===== config.mk =====
export PLATFORM = ihp-sg13g2
export DESIGN_NAME = mem_access_unit
export DESIGN_NICKNAME = d
export VERILOG_FILES = /design/src/rtl/mem_access_unit.sv
export SDC_FILE = /design/constraint.sdc
export NUM_CORES = 1
export LEC_CHECK = 0
export ABC_AREA = 1
export BUFFER_PORTS_ARGS = -buffer_cell sg13g2_buf_1
export CORE_MARGIN = 25
export CORE_UTILIZATION = 25
export CTS_CLUSTER_DIAMETER = 40
export DETAILED_ROUTE_END_ITERATION = 6
export GPL_ROUTABILITY_DRIVEN = 0
export GPL_TIMING_DRIVEN = 1
export SYNTH_ARGS = -nofsm -noshare
export SYNTH_HDL_FRONTEND = slang
export SYNTH_SLANG_ARGS = --single-unit

===== constraint.sdc =====
create_clock -name clock -period 2.2 [get_ports clock]
set_input_delay 0 -clock clock [delete_from_list [all_inputs] [get_ports clock]]
set_output_delay 0 -clock clock [all_outputs]
set_load 0.005 [all_outputs]

===== src/rtl/mem_access_unit.sv =====
// mem_access_unit: MEM-stage load/store engine for the 5-stage RISC-V pipeline.
// Converts MemRead/MemWrite into a ready/valid transaction on a 64-bit data
// port, lane-aligns stores, sign/zero-extends loads and stalls the pipeline
// until the access retires.
// Optional feature macro: MISALIGN_TRAP_EN (flag misaligned accesses instead of
// silently aligning them down to the access size).
module mem_access_unit #(
  parameter int ADDR_W = 32
) (
  input  logic              clock,
  input  logic              reset_n,
  input  logic              i_MemRead,
  input  logic              i_MemWrite,
  input  logic [2:0]        i_funct3,
  input  logic [ADDR_W-1:0] i_Address,
  input  logic [63:0]       i_StoreData,
  output logic              o_Stall,
  output logic [63:0]       o_MemoryData,
  output logic              o_Done,
`ifdef MISALIGN_TRAP_EN
  output logic              o_Misaligned,
`endif
  output logic              dmem_req,
  output logic              dmem_we,
  output logic [ADDR_W-1:0] dmem_addr,
  output logic [63:0]       dmem_wdata,
  output logic [7:0]        dmem_wstrb,
  input  logic              dmem_ready,
  input  logic              dmem_rvalid,
  input  logic [63:0]       dmem_rdata
);

  typedef enum logic [1:0] {
    S_IDLE = 2'd0,
    S_REQ  = 2'd1,
    S_WAIT = 2'd2,
    S_DONE = 2'd3
  } state_e;

  state_e              state_q, state_d;
  logic [ADDR_W-1:0]   addr_q, addr_d;
  logic [2:0]          off_q, off_d;
  logic [2:0]          f3_q, f3_d;
  logic                we_q, we_d;
  logic [63:0]         wdata_q, wdata_d;
  logic [7:0]          wstrb_q, wstrb_d;
  logic [63:0]         mdata_q, mdata_d;
`ifdef MISALIGN_TRAP_EN
  logic                mis_q, mis_d;
  logic                misal;
`endif

  logic [2:0]          low_mask;
  logic [7:0]          size_mask;
  logic [2:0]          eff_off;
  logic [63:0]         lanes;
  logic [63:0]         load_ext;

  // Decode access size of the incoming request: alignment mask and byte mask.
  always_comb begin
    low_mask  = 3'b000;
    size_mask = 8'h01;
    case (i_funct3[1:0])
      2'b00: begin low_mask = 3'b000; size_mask = 8'h01; end
      2'b01: begin low_mask = 3'b001; size_mask = 8'h03; end
      2'b10: begin low_mask = 3'b011; size_mask = 8'h0F; end
      default: begin low_mask = 3'b111; size_mask = 8'hFF; end
    endcase
    // Without the trap, size-violating low bits are simply cleared.
    eff_off = i_Address[2:0] & ~low_mask;
`ifdef MISALIGN_TRAP_EN
    misal = |(i_Address[2:0] & low_mask);
`endif
  end

  // Select the addressed lanes of the read data and extend to 64 bits.
  always_comb begin
    lanes    = dmem_rdata >> {off_q, 3'b000};
    load_ext = lanes;
    case (f3_q)
      3'b000: load_ext = {{56{lanes[7]}},  lanes[7:0]};
      3'b001: load_ext = {{48{lanes[15]}}, lanes[15:0]};
      3'b010: load_ext = {{32{lanes[31]}}, lanes[31:0]};
      3'b100: load_ext = {56'd0, lanes[7:0]};
      3'b101: load_ext = {48'd0, lanes[15:0]};
      3'b110: load_ext = {32'd0, lanes[31:0]};
      default: load_ext = lanes;
    endcase
  end

  // Next-state logic: latch the request in IDLE, handshake, capture, retire.
  always_comb begin
    state_d = state_q;
    addr_d  = addr_q;
    off_d   = off_q;
    f3_d    = f3_q;
    we_d    = we_q;
    wdata_d = wdata_q;
    wstrb_d = wstrb_q;
    mdata_d = mdata_q;
`ifdef MISALIGN_TRAP_EN
    mis_d   = 1'b0;
`endif
    case (state_q)
      S_IDLE: begin
        if (i_MemRead || i_MemWrite) begin
          addr_d  = {i_Address[ADDR_W-1:3], 3'b000};
          off_d   = eff_off;
          f3_d    = i_funct3;
          // A simultaneous read and write is handled as a load.
          we_d    = i_MemWrite & ~i_MemRead;
          wdata_d = i_StoreData << {eff_off, 3'b000};
          wstrb_d = (i_MemWrite & ~i_MemRead) ? (size_mask << eff_off) : 8'h00;
`ifdef MISALIGN_TRAP_EN
          if (misal) begin
            state_d = S_DONE;
            mis_d   = 1'b1;
          end else begin
            state_d = S_REQ;
          end
`else
          state_d = S_REQ;
`endif
        end
      end
      S_REQ: begin
        if (dmem_ready) begin
          state_d = we_q ? S_DONE : S_WAIT;
        end
      end
      S_WAIT: begin
        if (dmem_rvalid) begin
          mdata_d = load_ext;
          state_d = S_DONE;
        end
      end
      S_DONE: begin
        state_d = S_IDLE;
      end
      default: begin
        state_d = S_IDLE;
      end
    endcase
  end

  // State and datapath registers; async reset drops any in-flight access.
  always_ff @(posedge clock or negedge reset_n) begin
    if (!reset_n) begin
      state_q <= S_IDLE;
      addr_q  <= '0;
      off_q   <= '0;
      f3_q    <= '0;
      we_q    <= 1'b0;
      wdata_q <= '0;
      wstrb_q <= '0;
      mdata_q <= '0;
`ifdef MISALIGN_TRAP_EN
      mis_q   <= 1'b0;
`endif
    end else begin
      state_q <= state_d;
      addr_q  <= addr_d;
      off_q   <= off_d;
      f3_q    <= f3_d;
      we_q    <= we_d;
      wdata_q <= wdata_d;
      wstrb_q <= wstrb_d;
      mdata_q <= mdata_d;
`ifdef MISALIGN_TRAP_EN
      mis_q   <= mis_d;
`endif
    end
  end

  // Output drive; stall is gated by reset so all outputs read 0 during reset.
  always_comb begin
    o_Stall      = reset_n & (i_MemRead | i_MemWrite) & (state_q != S_DONE);
    o_Done       = (state_q == S_DONE);
    o_MemoryData = mdata_q;
    dmem_req     = (state_q == S_REQ);
    dmem_we      = (state_q == S_REQ) & we_q;
    dmem_addr    = addr_q;
    dmem_wdata   = wdata_q;
    dmem_wstrb   = wstrb_q;
`ifdef MISALIGN_TRAP_EN
    o_Misaligned = mis_q;
`endif
  end

endmodule


Word-level counts from Yosys, hierarchy flattened. Cells that the tools add are included.

Register bits after elaboration: 174. Latch bits: 0. Bits in writable memories: 0. Bits in read-only memories: 0. Logic and storage cells: 49. Memories kept: 0.

$add $sub $neg: 0. Multipliers: 0. Div/mod/pow operators: 0. Order comparisons: 0. Equality and inequality tests: 14. Shifts and indexed selects: 3. Mux-type cells: 9. Bitwise operators: 8. Reductions and logical operators: 7.

Operator list (number): 64-bit one-hot mux with 6 select lines (1); 64-bit by 6-bit left shift with 64-bit output (1); 64-bit by 6-bit >> shifter with 64-bit output (1); 8-bit one-hot mux with 3 select lines (1); 3-bit == test (second input constant) (3); 3-bit one-hot mux with 3 select lines (1); 8-bit two-way mux (1); 2-bit one-hot mux with 4 select lines (1); 8-bit by 3-bit left shift with 8-bit output (1); 2-bit == test (second input constant) (3); 2-bit two-way mux (3); 2-bit != test (second input constant) (3); 1-bit bitwise AND (4); 2-bit by 1-bit == test with 1-bit output (second input constant) (2); 2-bit zero test (2); 2-bit AND reduction (2); 3-bit bitwise AND (1); 3-bit by 1-bit == test with 1-bit output (second input constant) (1); 3-bit by 2-bit == test with 1-bit output (second input constant) (1); 3-bit zero test (1); 3-bit inverter (1); 3-bit AND reduction (1); 2-bit by 1-bit != test with 1-bit output (second input constant) (1); 1-bit logical OR (1); other kinds (3) (3).

Logic depth before layout (Yosys ltp). Gate-level depths: netlist of the first run.

Word-level depth: 6. Depth in mapped cells: 13. Mapped depth without buffers: 9.

Least setup slack after synthesis of the first run. Ideal clock, no wire load.

Path kind: reg2reg. Start point: register off_q[0]. End point: register mdata_q[51] (netlist: o_MemoryData[51]). Library setup time: 0.118 ns. Data arrival time: 1.011 ns. Data required time: 2.082 ns. Slack: 1.071 ns. Cell stages (with the launch flop): 14. Buffers on the path: 4. Period minus slack after synthesis: 1.129 ns. Cells stage by stage: dfrbpq_1 -> buf_16 -> inv_4 -> buf_8 -> nand2_2 -> nand3_1 -> nand3_1 -> nand2_2 -> nand2_2 -> nand2_2 -> buf_8 -> buf_8 -> nor3_2 -> nor2b_2.

Cells in the longest elaborated chain, start to end: 2.

Ends and longest elaborated chain: start, declared (RTL line 42) `logic [2:0] off_q, off_d;`; start signal, assigned (RTL line 151) `off_q <= '0;`; start signal, assigned (RTL line 163) `off_q <= off_d;`; 64-bit by 6-bit >> shifter with 64-bit output (RTL line 78) `lanes = dmem_rdata >> {off_q, 3'b000};`; 64-bit one-hot mux with 6 select lines (RTL line 80) `case (f3_q)`; end signal, assigned (RTL line 168) `mdata_q <= mdata_d;`; end, declared (RTL line 47) `logic [63:0] mdata_q, mdata_d;`.

Every way passes these cells. A chain may end at the register's enable or synchronous reset.

Final worst setup path of the first run.
Start point: register off_q[0]. End point: register mdata_q[32] (netlist: o_MemoryData[32]).

Same word-level chain as after synthesis.

==> results of run 1 <==
[registers in the layout (all words and copies together) (netlist names)]
signal        flops
f3_q              3
dmem_addr        29
state_q           2
dmem_wstrb        8
dmem_wdata       64
we_q              1
off_q             3
o_MemoryData     64
[how the worst max path moves through the flow]
stage	startpoint	endpoint	slack (ns)	depth (start not counted)
floorplan	off_q[0]	o_MemoryData[51]	1.07	13
global placement	off_q[0]	o_MemoryData[32]	0.54	9
detailed placement	off_q[0]	o_MemoryData[32]	0.45	9
CTS	off_q[0]	o_MemoryData[32]	0.44	9
global route	off_q[0]	o_MemoryData[32]	0.26	9
finish	off_q[0]	o_MemoryData[32]	0.41	9
[critical path: cells and delay by family, from the launching register on]
family | cells | cell delay (ns)
buffers and inverters | 3 | 0.69
AND/OR/NAND/NOR | 5 | 0.62
flip-flops | 1 | 0.24
AO/OA/AOI/OAI | 1 | 0.12
[report_power, final]
group          internal (W)  switching [W]
sequential          0.00639       0.000674
clock               0.00324        0.00128
combinational       0.00221        0.00315
[cell families after synthesis]
family          count (synthesis)  synth area share
compound gates                341             0.163
buf+inv                       215            0.0945
flops                         174             0.436
mux                            38            0.0353
other cells                     1          0.000372
simple gates                  603             0.271
[cell type report]
class / count / area, µm²
fillers: 5107 / 51700
clock buffers: 49 / 2220
tie cells: 3 / 21.8
multi-input cells: 982 / 9160
repair buffers: 566 / 4610
inverters: 106 / 606
clock inverters: 14 / 76.2
flip-flops and latches: 174 / 8520
[stage by stage]
step                instance area, µm²  total power [W]  hold slack, ns  utilization
CTS                              25200           0.0170         0.00554        0.328
floorplan                        19500           0.0102          0.0571            -
global placement                 22100           0.0122           0.188        0.287
global route                     25200           0.0178          0.0248        0.328
detailed placement               22100           0.0124           0.191        0.287
finish                           25200           0.0169          0.0458        0.328
[metal layers]
layer / wire [µm] / part of all wire
Metal2: 31500 / 0.49
Metal3: 30000 / 0.47
Metal5: 40 / 0.00063
Metal4: 2310 / 0.036
[cells in the final DEF, fill, tap and decap left out]
master / count
buf_1: 509
nand2_1: 286
o21ai_1: 204
dfrbpq_1: 174
inv_1: 110
a21oi_1: 98
nand3_1: 71
nand2b_1: 69
dlygate4sd3_1: 51
buf_16: 49
nor2_1: 42
mux2_1: 38
nor3_2: 34
a22oi_1: 33
nor2b_2: 30
nor2b_1: 23
nor3_1: 13
and2_1: 12
inv_2: 7
nand2_2: 7
nor2_2: 6
nand3b_1: 5
a21o_1: 4
and3_1: 4
inv_4: 3
tielo: 3
buf_2: 3
buf_4: 2
or2_1: 1
a21oi_2: 1
a221oi_1: 1
buf_8: 1
==> impl_metrics.yaml, run 1 <==
synth:
  yosys.area.top_type: "dfrbpq_1"
  synth_most_common_cell: "nand2_1"
  syn_avg_cell_area_um2: 14.2
  ys_warn_count: 1
  yosysSeqAreaShare: 0.436
  synth_ff_type: "dfrbpq_1"
  synthTopCellsByArea: "dfrbpq_1 (44%), nand2_1 (11%), o21ai_1 (9.5%)"
  synth_cell_types: 31
  mappedNetlistArea_mm2: 0.0195
  ys_ff_latch: 174
  syn_inst: 1372
  netlist.area_leader.share: 0.436
  synthTopCellsByCount: "nand2_1 (286), o21ai_1 (204), dfrbpq_1 (174)"
clock_network:
  cts.path.max_buffers: 3
  cts_buffers: 49
  postCtsHoldBufs: 51
  cts-root-buf: "buf_16"
  insertion_delay_ns: 0.30
  cts_resized: 0
  clock_sinks: 174
  clkSlewWorstSetupHoldPaths_ns: 0.02
  htreeDepth: 5
  tritoncts: "done"
  cts_setup_buffers: 0
outcome:
  violations: "max-fanout violations"
  outcome: "finished with violations"
worst_setup_path:
  rrSetupSlack_ns: 0.41
  rr_endpoint: "o_MemoryData[32]"
  crit_type: "flop to flop"
  cp_data_arrival_time_ns: 1.96
  cp_cell_sequence: "buf_1 -> nand2_1 -> a21oi_1 -> nor3_2 -> nor3_2 -> buf_1 -> buf_1 -> nor3_1 -> nor2b_1"
  cp-start-kind: "flop"
  cpPeakStageDelay_ns: 0.28
  reg2reg_depth: 9
  timing.rr.start: "off_q[0]"
  end_kind: "flop"
  crit_slowest_cell: "nor3_2"
  worstPathMaxFanout: 8
  crit_required_ns: 2.37
  crit_top_cell: "buf_1"
detailed_routing:
  drtIter0Drc: 737
  num_vias: 11372
  vias_per_cell: 6.00
  first_pass_iters: 5
  ant_nets: 0
  wl_per_cell_um: 33.8
  postRouteWirelength_mm: 63.9
  drc: 0
sta:
  fin_crit_ns: 1.79
  worstMarginPinSlew_ns: 0.352
  drv_fanout: 1
  worst_slack_ns: 0.406
  hold_viol: 0
  timing.setup.tns_ns: 0
  rsz0062_at_grt: "false"
  slew_headroom: 0.860
  finalCritPeriodShare: 0.815
  drv_slew: 0
  max_freq_ghz: 0.557
  setup_violations: 0
  finClkSkew_ns: 0.00787
placement:
  dp.cells: 1780
  dp_slack_ns: 0.449
  place.detailed.hpwl_mm: 53.7
  io_buffers: 337
min_path:
  hold_end: "dmem_wdata[50]"
  min_path_cells: 5
  worstHoldPathType: "input pin to flop"
  min-delay-start: "i_StoreData[50]"
global_route:
  grt.total_usage: 0.0754
  grt_pass1_vias: 11490
  grt_use_metal2: 0.178
  grtUsagemetal3: 0.127
  overflow: 0
  globalRoutemetal4Util: 0.00225
  grt_first_pass_wirelength_mm: 90.7
  grt_max_degree: 17
  antenna_found_initial: 0
  top_usage_layer: "Metal2"
job:
  max_cap_violations: 0
cells_and_area:
  synthToLayoutAreaGrowth_pct: 29.1
  final_nets: 2051
  drive_above_1_share: 0.0755
  diodes: 0
  fin_cells: 1894
floorplanning:
  nWellTaps: 0
  start_util: 0.254
  die_x_um: 330
  die_h_um: 330
  ios: 341
  rows: 73
  die-area_mm2: 0.109
  coreArea_mm2: 0.0770
power_and_ir_drop:
  leakage_nw: 3380
  power.density_mw_per_mm2: 672
  max-vdd-ir-drop_mv: 12.3
Power figures use the tool's default switching activity.
==> run 2: changes to the inputs <==
- clock period: 2.2 -> 1.52 ns (I/O delays scaled with it)
==> impl_metrics.yaml, run 2 (same netlist as run 1, synthesis figures left out) <==
placement:
  io_buffers: 337
  place.detailed.hpwl_mm: 55.1
  dp_slack_ns: 0.0723
sta:
  rsz0062_at_grt: "true"
  finClkSkew_ns: 0.00567
  drv_fanout: 1
  worst_slack_ns: 0.0862
  whs_ns: 0.0233
  worstMarginPinSlew_ns: 0.281
  setup_violations: 0
  timing.setup.tns_ns: 0
  slew_headroom: 0.888
  drv_slew: 0
  finalCritPeriodShare: 0.943
  hold_viol: 0
  fin_crit_ns: 1.43
  max_freq_ghz: 0.697
worst_setup_path:
  crit_top_cell: "buf_1"
  cp.depth: 8
  cpPeakStageDelay_ns: 0.20
  reg2reg_depth: 8
  crit_slowest_cell: "dfrbpq_1"
  cp_cell_sequence: "buf_1 -> buf_1 -> buf_1 -> and3_1 -> a21oi_1 -> nand2_1 -> nand3_1 -> a22oi_1"
  cp-start-kind: "flop"
  worstPathMaxFanout: 8
  cp_data_arrival_time_ns: 1.59
  end_kind: "flop"
  crit_family: "buffers and inverters"
  crit_type: "flop to flop"
  crit_required_ns: 1.68
  crit_buf_inv: 3
detailed_routing:
  drtIter0Drc: 728
  first_pass_iters: 5
  ant_nets: 0
  wl_per_cell_um: 34.1
  num_vias: 11634
  vias_per_cell: 6.03
  drc: 0
  postRouteWirelength_mm: 65.8
floorplanning:
  start_util: 0.254
  nWellTaps: 0
  die_h_um: 330
  die_x_um: 330
  ios: 341
  die-area_mm2: 0.109
  rows: 73
  coreArea_mm2: 0.0770
clock_network:
  clock_sinks: 174
  cts-root-buf: "buf_16"
  htreeDepth: 5
  insertion_delay_ns: 0.30
  cts_buffers: 49
  clkSlewWorstSetupHoldPaths_ns: 0.02
  tritoncts: "done"
  cts_setup_buffers: 0
  cts.path.max_buffers: 3
job:
  max_cap_violations: 0
power_and_ir_drop:
  max-vdd-ir-drop_mv: 31.3
  leakage_nw: 3360
  power.density_mw_per_mm2: 968
global_route:
  overflow: 0
  grt_first_pass_wirelength_mm: 93.4
  antenna_found_initial: 0
  grt.total_usage: 0.0778
  grt_pass1_vias: 11806
  grt_max_degree: 17
cells_and_area:
  drive_above_1_share: 0.0949
  final_cell_mix: "buf_1 (510), nand2_1 (285), o21ai_1 (204), dfrbpq_1 (174), inv_1 (110)"
  fin_util: 0.333
  diodes: 0
  synthToLayoutAreaGrowth_pct: 31.3
  final_nets: 2086
  fillers: 5129
  final_common_cell: "buf_1"
outcome:
  outcome: "finished with violations"
  violations: "max-fanout violations"
min_path:
  min_path_cells: 3
  worstHoldPathType: "input pin to flop"
run 2: cell types whose count changed in the layout (fill, tap and decap cells not counted):
cell           delta
buf_8             +9
buf_2            +28
nor2b_2           +1
buf_1             +1
nand2_1           -1
dlygate4sd3_1     -4
nor2b_1           -1
buf_4             +1
nand2_2           +1
run 2: layout make-up:
cell class	count	area (µm²)	area share
clock inverter	14	76.2	0.00297
sequential	174	8520	0.332
multi-input combinational	982	9160	0.357
tie	3	21.8	0.000849
timing repair buffer	601	5030	0.196
inverter	106	606	0.0236
clock buffer	49	2220	0.0867
run 2: report_power, final:
group / total, W / internal (W) / switching, W
Sequential: 0.0102 / 0.00925 / 0.000960
Clock: 0.00658 / 0.00470 / 0.00188
Combinational: 0.00804 / 0.00337 / 0.00468
run 2: path summary, 6_finish.rpt:
| path | startpoint | endpoint | slack (ns) |
|---|---|---|---|
| max | off_q[1] | o_MemoryData[12] | 0.09 |
| min | i_Address[2] | dmem_wstrb[6] | 0.02 |
| max reg2reg | off_q[1] | o_MemoryData[12] | 0.09 |
| min reg2reg | o_MemoryData[6] | o_MemoryData[6] | 0.29 |
| max in group asynchronous | reset_n | dmem_addr[22] | 0.84 |
| min in group asynchronous | reset_n | o_MemoryData[31] | 0.17 |
run 2: metal layers:
layer | up-vias | part of all wire | wire length, µm | track usage
Metal1 | 5758 | - | - | -
Metal2 | 5479 | 0.48 | 31900 | 0.185
Metal3 | 395 | 0.47 | 30700 | 0.129
Metal4 | 2 | 0.049 | 3200 | 0.00323
Metal5 | - | 0.00011 | 7 | 0
run 2: timing repair:
action	4_1_cts	5_1_grt
endpoints found under the hold margin	54	0
hold buffers	47	0
endpoints found under the setup margin	0	17
gates resized for setup	0	11
run 2: worst register-to-register path, stage by stage, from the launching register on:
cell and delay [ns]:
dfrbpq_1 0.20, buf_1 0.16, buf_1 0.20, buf_1 0.19, and3_1 0.15, a21oi_1 0.06
nand2_1 0.06, nand3_1 0.16, a22oi_1 0.12
run 2: metrics by stage:
stage,power [W],cell area [µm²],std cells
2_1_floorplan,0.0148,19500,1374
3_3_place_gp,0.0179,22500,1818
3_5_place_dp,0.0181,22600,1819
4_1_cts,0.0248,25600,1929
5_1_grt,0.0261,25600,1929
6_report,0.0248,25600,1929
==> run 3: changes to the inputs <==
- CAP_MARGIN: default -> 5
- clock period: 1.52 -> 1.9 ns (I/O delays scaled with it)
==> impl_metrics.yaml, run 3 (same netlist as run 1, synthesis figures left out) <==
outcome:
  outcome: "finished with violations"
  violations: "max-fanout violations"
clock_network:
  insertion_delay_ns: 0.30
  cts-root-buf: "buf_16"
  tritoncts: "done"
  htreeDepth: 5
  clkSlewWorstSetupHoldPaths_ns: 0.02
  cts.path.max_buffers: 3
  clock_sinks: 174
  cts_setup_buffers: 0
  cts_buffers: 49
worst_setup_path:
  cpPeakStageDelay_ns: 0.38
  rrSetupSlack_ns: 0.31
  crit_slowest_cell: "dlygate4sd3_1"
  crit_type: "input pin to flop"
  cp-start-kind: "input pin"
  rr_endpoint: "o_MemoryData[60]"
  crit_top_cell: "buf_1"
  cp_cell_sequence: "dlygate4sd3_1 -> buf_1 -> buf_1 -> nor2_1 -> inv_1 -> buf_1 -> buf_1 -> o21ai_1 -> nand2_1 -> nand3_1"
  crit_family: "buffers and inverters"
  cp_data_arrival_time_ns: 1.82
  worstPathMaxFanout: 8
  crit_required_ns: 2.07
  crit_start: "i_funct3[1]"
  end_kind: "flop"
  reg2reg_depth: 11
  timing.rr.start: "off_q[1]"
  crit_buf_inv: 6
cells_and_area:
  final_common_cell: "buf_1"
  diodes: 0
  final_cell_mix: "buf_1 (510), nand2_1 (286), o21ai_1 (204), dfrbpq_1 (174), inv_1 (110)"
  synthToLayoutAreaGrowth_pct: 29.8
  drive_above_1_share: 0.0817
  fillers: 5107
  final_nets: 2066
sta:
  timing.setup.tns_ns: 0
  fin_crit_ns: 1.65
  worstMarginPinSlew_ns: 0.375
  drv_slew: 0
  hold_viol: 0
  finClkSkew_ns: 0.00636
  drv_fanout: 1
  finalCritPeriodShare: 0.868
  slew_headroom: 0.851
  max_freq_ghz: 0.606
  rsz0062_at_grt: "false"
  setup_violations: 0
global_route:
  grt.total_usage: 0.0767
  grt_first_pass_wirelength_mm: 92.5
  overflow: 0
  antenna_found_initial: 0
  grt_pass1_vias: 11684
  grt_max_degree: 17
floorplanning:
  die_x_um: 330
  die_h_um: 330
  start_util: 0.254
  ios: 341
  die-area_mm2: 0.109
  coreArea_mm2: 0.0770
  rows: 73
  nWellTaps: 0
job:
  max_cap_violations: 0
min_path:
  worstHoldPathType: "input pin to flop"
  hold_end: "dmem_wdata[20]"
  min_path_cells: 5
  min-delay-start: "i_StoreData[4]"
placement:
  place.detailed.hpwl_mm: 54.6
  io_buffers: 337
detailed_routing:
  postRouteWirelength_mm: 65.2
  first_pass_iters: 4
  vias_per_cell: 6.09
  wl_per_cell_um: 34.2
  drc: 0
  drtIter0Drc: 676
  num_vias: 11622
  ant_nets: 0
power_and_ir_drop:
  power.density_mw_per_mm2: 777
  max-vdd-ir-drop_mv: 14.4
  leakage_nw: 3370
  finalPower_w: 0.0197
-- run 3: cell count changes in the layout (fill, tap and decap cells not counted) --
cell | before | now
buf_8 | 10 | 1
dlygate4sd3_1 | 47 | 52
nor2b_1 | 22 | 23
nor2b_2 | 31 | 30
nand2_2 | 8 | 7
nand2_1 | 285 | 286
buf_2 | 31 | 15
-- run 3: cell type report --
class,count,area [µm²],area share
clock buffers,49,2220,0.0876
clock inverters,14,76.2,0.00300
inverters,106,606,0.0239
multi-input cells,982,9160,0.361
flip-flops and latches,174,8520,0.336
tie cells,3,21.8,0.000859
repair buffers,581,4750,0.187
-- run 3: tightest hold or removal path, cell delays in order --
cell     delay (ns)
buf_1          0.08
nand2_1        0.05
o21ai_1        0.07
nand2_1        0.04
o21ai_1        0.04
-- run 3: metal layers --
| layer | global-route usage | vias up | wire [µm] |
|---|---|---|---|
| Metal5 | 0.000380 | - | 101 |
| Metal4 | 0.00441 | 6 | 2910 |
| Metal3 | 0.125 | 430 | 30000 |
| Metal2 | 0.183 | 5460 | 32200 |
| Metal1 | - | 5726 | - |
-- run 3: how the worst max path moves through the flow --
stage / cells after the start / endpoint / slack (ns)
after global placement: 9 / dmem_wdata[57] / 0.38
final: 10 / dmem_wdata[57] / 0.25
after CTS: 10 / dmem_wdata[57] / 0.25
after global routing: 10 / dmem_wdata[57] / 0.06
after floorplan: 13 / o_MemoryData[51] / 0.77
after detailed placement: 11 / o_MemoryData[60] / 0.34
-- run 3: timing repair --
action | in CTS | in global routing
gates resized for setup | 0 | 0
endpoints found under the hold margin | 59 | 0
hold buffers | 52 | 0
-- run 3: stage by stage --
step           std cells  setup slack (ns)   util  instance area [µm²]  hold slack [ns]
2_1_floorplan       1374             0.771      -                19500           0.0571
3_3_place_gp        1794             0.382  0.289                22200            0.188
3_5_place_dp        1794             0.342  0.289                22200            0.191
4_1_cts             1909             0.253  0.330                25400          0.00199
5_1_grt             1909            0.0616  0.330                25400           0.0325
6_report            1909             0.251  0.330                25400           0.0344
-- run 3: report_power, final --
part / total, W / internal [W] / switching (W)
clock network: 0.00526 / 0.00376 / 0.00150
registers: 0.00815 / 0.00740 / 0.000755
logic: 0.00629 / 0.00260 / 0.00369
